File: src/rtl/gb_timer_pkg.sv
// Shared definitions for the GameBoy DIV/TIMA/TMA/TAC timer and the CGB KEY1 register.
package gb_timer_pkg;

    localparam logic [15:0] ADDR_DIV  = 16'hFF04;
    localparam logic [15:0] ADDR_TIMA = 16'hFF05;
    localparam logic [15:0] ADDR_TMA  = 16'hFF06;
    localparam logic [15:0] ADDR_TAC  = 16'hFF07;
    localparam logic [15:0] ADDR_KEY1 = 16'hFF4D;

    typedef enum logic [1:0] {
        IDLE,
        OVF,
        RELOAD
    } tima_state_e;

    // System counter bit watched by TIMA for each TAC frequency setting.
    function automatic logic [2:0] tac_tap(input logic [1:0] freq);
        logic [2:0] tap;
        case (freq)
            2'b00:   tap = 3'd7;
            2'b01:   tap = 3'd1;
            2'b10:   tap = 3'd3;
            default: tap = 3'd5;
        endcase
        return tap;
    endfunction

endpackage

File: src/rtl/gb_timer_edge.sv
// Registered falling-edge detector; while hold is high the history flop freezes
// and no edge is reported.
module gb_timer_edge (
    input  logic clk,
    input  logic reset,
    input  logic d,
    input  logic hold,
    output logic fall
);

    logic prev;

    always_ff @(posedge clk or posedge reset) begin
        if (reset) begin
            prev <= 1'b0;
        end else if (!hold) begin
            prev <= d;
        end
    end

    assign fall = prev & ~d & ~hold;

endmodule

File: src/rtl/gb_timer_cgb.sv
// DIV/TIMA/TMA/TAC timer with the one-M-cycle overflow/reload window, plus the
// CGB KEY1 speed switch that fires on the STOP rising edge.
module gb_timer_cgb
    import gb_timer_pkg::*;
#(
    parameter int CNT_W    = 14,
    parameter bit CGB_MODE = 1'b1
) (
    input  logic        clk,
    input  logic        reset,
    input  logic [7:0]  data_i,
    input  logic [15:0] addr,
    input  logic        wren,
    input  logic        stop_i,
    output logic [7:0]  data_o,
    output logic        irq_timer,
    output logic        double_speed
);

    localparam logic [CNT_W-1:0] CNT_ONE = 1;

    logic [CNT_W-1:0] cnt;
    logic [7:0]       tima;
    logic [7:0]       tma;
    logic [2:0]       tac;
    logic             prepare;
    logic             speed;
    logic             irq;
    tima_state_e      state;

    logic       wr_div, wr_tima, wr_tma, wr_tac, wr_key1;
    logic [7:0] tap_bits;
    logic       tick_in, inc;
    logic       stop_n, stop_rise, speed_switch;

    assign wr_div  = wren && (addr == ADDR_DIV);
    assign wr_tima = wren && (addr == ADDR_TIMA);
    assign wr_tma  = wren && (addr == ADDR_TMA);
    assign wr_tac  = wren && (addr == ADDR_TAC);
    assign wr_key1 = wren && (addr == ADDR_KEY1);

    assign tap_bits = cnt[7:0];
    assign tick_in  = tap_bits[tac_tap(tac[1:0])] & tac[2];

    // TIMA history freezes with the counter so leaving STOP cannot fake an edge.
    gb_timer_edge u_tick_edge (
        .clk   (clk),
        .reset (reset),
        .d     (tick_in),
        .hold  (stop_i),
        .fall  (inc)
    );

    // A falling edge of the inverted level is the STOP entry edge.
    assign stop_n = ~stop_i;

    gb_timer_edge u_stop_edge (
        .clk   (clk),
        .reset (reset),
        .d     (stop_n),
        .hold  (1'b0),
        .fall  (stop_rise)
    );

    assign speed_switch = CGB_MODE && stop_rise && prepare;

    always_ff @(posedge clk or posedge reset) begin
        if (reset) begin
            cnt <= '0;
        end else if (wr_div || speed_switch) begin
            cnt <= '0;
        end else if (!stop_i) begin
            cnt <= cnt + CNT_ONE;
        end
    end

    always_ff @(posedge clk or posedge reset) begin
        if (reset) begin
            tma <= 8'h00;
            tac <= 3'b000;
        end else begin
            if (wr_tma) tma <= data_i;
            if (wr_tac) tac <= data_i[2:0];
        end
    end

    always_ff @(posedge clk or posedge reset) begin
        if (reset) begin
            prepare <= 1'b0;
            speed   <= 1'b0;
        end else if (speed_switch) begin
            speed   <= ~speed;
            prepare <= 1'b0;
        end else if (CGB_MODE && wr_key1) begin
            prepare <= data_i[0];
        end
    end

    // TIMA reload FSM. The TMA value lands in TIMA on the edge leaving OVF, so the
    // RELOAD cycle is the one where TIMA already shows TMA and irq is high.
    always_ff @(posedge clk or posedge reset) begin
        if (reset) begin
            state <= IDLE;
            tima  <= 8'h00;
            irq   <= 1'b0;
        end else begin
            irq <= 1'b0;
            case (state)
                IDLE: begin
                    if (wr_tima) begin
                        tima <= data_i;
                    end else if (inc) begin
                        if (tima == 8'hFF) begin
                            tima  <= 8'h00;
                            state <= OVF;
                        end else begin
                            tima <= tima + 8'd1;
                        end
                    end
                end
                OVF: begin
                    if (wr_tima) begin
                        tima  <= data_i;
                        state <= IDLE;
                    end else begin
                        tima  <= wr_tma ? data_i : tma;
                        irq   <= 1'b1;
                        state <= RELOAD;
                    end
                end
                RELOAD: begin
                    if (wr_tma) tima <= data_i;
                    state <= IDLE;
                end
                default: state <= IDLE;
            endcase
        end
    end

    always_comb begin
        data_o = 8'hFF;
        case (addr)
            ADDR_DIV:  data_o = cnt[CNT_W-1 -: 8];
            ADDR_TIMA: data_o = tima;
            ADDR_TMA:  data_o = tma;
            ADDR_TAC:  data_o = {5'h1F, tac};
            ADDR_KEY1: data_o = CGB_MODE ? {speed, 6'h3F, prepare} : 8'hFF;
            default:   data_o = 8'hFF;
        endcase
    end

    assign irq_timer    = irq;
    assign double_speed = speed;

endmodule

File: config.mk
export PLATFORM = asap7
export DESIGN_NAME = gb_timer_cgb
export DESIGN_NICKNAME = d
export VERILOG_FILES = /design/src/rtl/gb_timer_pkg.sv /design/src/rtl/gb_timer_edge.sv /design/src/rtl/gb_timer_cgb.sv
export SDC_FILE = /design/constraint.sdc
export NUM_CORES = 1
export LEC_CHECK = 0
export BUFFER_PORTS_ARGS = -buffer_cell BUFx2_ASAP7_75t_R
export CAP_MARGIN = 20
export CORE_UTILIZATION = 50
export CORNER = TC
export CTS_CLUSTER_DIAMETER = 30
export DETAILED_ROUTE_END_ITERATION = 10
export PLACE_DENSITY_LB_ADDON = 0.08
export RECOVER_POWER = 100
export SLEW_MARGIN = 30
export SYNTH_ARGS = -nofsm -noshare
export SYNTH_HDL_FRONTEND = slang
export SYNTH_HIERARCHICAL = 1
export SYNTH_MINIMUM_KEEP_SIZE = 0
export SYNTH_SLANG_ARGS = --single-unit
File: constraint.sdc
# times in ps, capacitances in fF
create_clock -name clk -period 380 [get_ports clk]
set_input_delay 95 -clock clk [delete_from_list [all_inputs] [get_ports clk]]
set_output_delay 95 -clock clk [all_outputs]
set_load 3 [all_outputs]
After elaboration in Yosys (flattened, before gate mapping) --
Index checks and enable logic that the tools add are counted. Widths: inputs -> output; s select.
Operators by class: add/subtract/negate cells 2, multiply operators 0, divide/modulo/power cells 0, $lt $le $gt $ge 1, equality and inequality tests 16, shift-type cells 0, mux-type cells 22, bitwise operators 7, reduce and logical (&&, ||, !) cells 13
Operators with widths (number):
- $eq 16x16->1 const B | 5
- $mux 8 | 6
- $pmux 8 s5 | 1
- $mux 14 | 2
- $pmux 8 s3 | 1
- $add 14x1->14 const B | 1
- $pmux 3 s3 | 1
- $add 8x1->8 const B | 1
- $eq 8x8->1 const B | 1
- $mux 2 | 4
- $ne 2x2->1 const B | 4
- $logic_and 1x1->1 | 6
- $reduce_and 3->1 | 2
- $mux 1 | 5
- $and 1x1->1 | 4
- $eq 2x1->1 const B | 2
- $eq 2x2->1 const B | 2
- $logic_not 2->1 | 2
- $lt 3x4->1 const B | 1
- $pmux 2 s2 | 1
- $bmux 1 s3 | 1
- $ne 3x3->1 const B | 1
- $not 1->1 | 3
- $reduce_bool 3->1 | 1
- 3 further kinds | 3
Word-level totals: bits in registers 40, latch bits 0, memory bits (writable) 0, ROM bits 0, bits of input ports 28, output and inout bits 10, word-level logic and storage cells 71, memories kept 0

Depth between registers and ports, before layout --
depth after elaboration 11, mapped depth 10, depth with buffers taken out 9

Hierarchy --
The synthesis kept the hierarchy.
By module, submodules not included:
- gb_timer_cgb | instances 1, cells an instance 328, area an instance 42.457 um^2, sequential area each 14.405 um^2
- gb_timer_edge | instances 2, cells an instance 8, area an instance 0.860 um^2, sequential area each 0.379 um^2

Least setup slack after synthesis --
No wires, ideal clock.
path kind input to output, start input addr[1], end output data_o[0], arrival time 270.9 ps, data required time 285.0 ps, path slack 14.1 ps, stages 6, buffers on the path 1, cells stage by stage BUFx2 INVx1 NAND2x1 OR4x1 OAI22x1 AO21x1
On the way: longest elaborated chain between the ends 2, elaborated cells on any way between the ends 6, those cells by class 5 x eq/ne; 1 x mux
RTL lines:
- start: declaration | line gb_timer_cgb.sv:12 | input logic [15:0] addr,
- $eq 16x16->1 | line gb_timer_cgb.sv:142 | case (addr)
- $pmux 8 s5 * | line gb_timer_cgb.sv:142
- end: declaration | line gb_timer_cgb.sv:15 | output logic [7:0] data_o,
Every way passes the cells marked *; elsewhere a longest branch is shown, timed or not.

Worst setup path after layout --
start input addr[4], end output data_o[0]
Same word-level chain as after synthesis.

==> run summary <==
Status -> finished clean
Post-synthesis sequential area ratio -> 0.343
Final critical-path required period -> 375 ps
Reg2reg path depth -> 9
#FFs+latches synth -> 40
Total number of vias -> 3,566
Cell Area, Synth -> 44.2 um2
Final Hold Vio Count -> 0
Final setup fails -> 0
M4 wire len -> 120 um
Hold/Removal Path Class -> in -> async
Top-area cell type share of the netlist area -> 0.343
GRT busiest layer -> M2
CP Max Fanout -> 4
RSZ-0062 raised after global routing -> false
DRT iter0 DRCs -> 73
Die footprint -> 130 um2
Die X -> 11.4 um
Ratio of final minimum period to clock period -> 0.986
Wire per inst -> 1.99 um
DP HPWL -> 775 um
Maximum vdd drop -> 0.00228 V
Share of layout cells above drive strength 1 -> 0.330
CTS buffer count -> 5
Worst-Skew Late Latency -> 56 ps
Starting density of the core -> 0.515
Syn_area_per_cell -> 0.128 um2
Clk buf depth -> 2
Core area -> 85.8 um2
M3 Use GR -> 0.182
Post-Route Skew -> 6.00 ps
Synthesis Warnings -> 34
M2 wire length -> 385 um
CP Launch Type -> input port
TritonCTS clock tree -> done
H-tree depth -> 2
Fmax -> 2670 MHz
GRT Overall Usage -> 0.0944
Reg2reg end -> tima[0]$_DFFE_PP0P_
Post-route ant nets -> 0
Static Leakage -> 38.6 nW
Netlist cell types -> 32
Routed wire length -> 985 um
Root buf cell -> BUFx2
R2R Setup Slk -> 16 ps
Post-Route Utilization -> 0.598
Largest net degree at the start of global routing -> 21
Worst-path clk slew -> 44 ps
# DRC -> 0
WL M3 -> 466 um
Slew Limit Fails -> 0
Top post-synthesis cells by area -> DFFASRHQNx1, AO21x1, NAND2x1, AND3x1, OR3x1
Nets -> 454
Routability Congestion -> 0.586
RR Startpoint -> tac[1]$_DFFE_PP0P_
Crit path kind -> in -> out
Cts hold-fix bufs -> 0
M4 Use GR -> 0.0281
Row cnt -> 34
Area grow syn2layout -> 16.1%
Number of global-route vias before repair -> 3,161
Post-synth ARST share -> 1.00
Via density per instance -> 7.20
Ant. Diodes -> 0
# IOs -> 38
Pwr Density -> 9450 nW/um2
Grt total ovfl -> 0
Fin area -> 51.3 um2
Sink Count -> 40
CP required -> 285 ps
Slew HR -> 0.475
Mapped Cells -> 344
Worst Max-Slew Pin Slew -> 168 ps
Area leader, netlist -> DFFASRHQNx1
Die height -> 11.4 um
Post-synth top cells -> DFFASRHQNx1, INVx1, AO21x1, NAND2x1
Buffers added on ports -> 37
Max Cap Viol -> 0
Ys flop type -> DFFASRHQNx1
Worst endpoint data arrival time -> 280 ps
Setup TNS -> 0 ps
First-pass GRT wire length -> 1550 um
Most frequent cell after synthesis -> DFFASRHQNx1
M2 Use GR -> 0.235
Placed Area -> 50.6 um2
First drt pass iteration count -> 3
Crit. End Element -> primary output
==> how the worst max path moves through the flow <==
| stage | startpoint | endpoint | cells after the start |
|---|---|---|---|
| final | addr[4] | data_o[0] | 7 |
| after global routing | addr[4] | data_o[7] | 7 |
| after CTS | addr[1] | data_o[0] | 7 |
| after detailed placement | addr[1] | data_o[0] | 7 |
| after global placement | addr[4] | data_o[0] | 7 |
| after floorplan | addr[1] | data_o[0] | 6 |
==> flip-flops by register name (all words and copies together), names as in the netlist <==
signal            flops
tma                   8
irq_timer             1
cnt                  14
state                 2
double_speed          1
u_tick_edge/prev      1
prepare               1
tima                  8
tac                   3
u_stop_edge/prev      1
==> power by group <==
part	internal, mW	leakage [nW]	total, mW	switching, mW
sequential	0.155	7.27	0.202	0.0472
clock	0.0178	0.674	0.0650	0.0472
combinational	0.130	30.7	0.217	0.0870
==> per-stage QoR <==
stage / power (mW) / std cells / hold slack (ps) / worst slack (ps)
after global placement: 0.420 / 485 / 56.4 / 4.12
after floorplan: 0.390 / 382 / 53.9 / 14.1
after CTS: 0.485 / 493 / 27.8 / 2.28
after detailed placement: 0.422 / 485 / 57.5 / 2.87
final: 0.484 / 495 / 28.5 / 5.14
after global routing: 0.500 / 495 / 25.2 / 0.868
==> what timing repair did <==
| action | CTS | global route |
|---|---|---|
| hold endpoints to repair | 0 | 0 |
| setup buffers | 0 | 2 |
| gates resized for setup | 0 | 3 |
| endpoints found under the setup margin | 0 | 2 |
==> per-layer routing <==
metal  vias up  part of all wire
M3         227              0.47
M2        1979              0.39
M4          12              0.12
M7           -                 0
M1        1348                 -
M5           0             0.013
M6           0                 0
==> kinds of logic after synthesis <==
| group | Yosys count | synth area share |
|---|---|---|
| AND/OR/NAND/NOR | 155 | 0.323 |
| AO/OA/AOI/OAI | 76 | 0.217 |
| buffers and inverters | 58 | 0.0723 |
| flip-flops | 40 | 0.343 |
| XOR/XNOR | 11 | 0.0399 |
| other | 4 | 0.00396 |
==> layout make-up <==
type / instances / area, um2
fill: 528 / 34.5
tap: 68 / 1.98
timing repair buffer: 55 / 4.23
clock inverter: 3 / 0.277
tie: 42 / 1.84
inverter: 40 / 1.78
clock buffer: 5 / 0.365
sequential: 40 / 15.2
multi-input combinational: 242 / 25.6
==> cell usage in the layout, fill, tap and decap left out, types with 10 or more instances in the layout <==
master / instances
OR4x1: 10
AO21x1: 28
BUFx3: 15
OR3x1: 25
TIEHIx1: 40
INVx1: 38
OA211x2: 11
AND3x1: 25
NOR2x1: 16
AND5x1: 11
AND2x2: 19
BUFx2: 45
NAND2x1: 28
DFFASRHQNx1: 40
==> worst max-delay path, stage by stage <==
cell     delay (ps)
BUFx2            17
OR2x2            24
OR3x1            34
OR4x1            53
OAI22x1          16
AO21x1           19
BUFx3            20
Note: power is estimated with default switching activity, not from simulation.
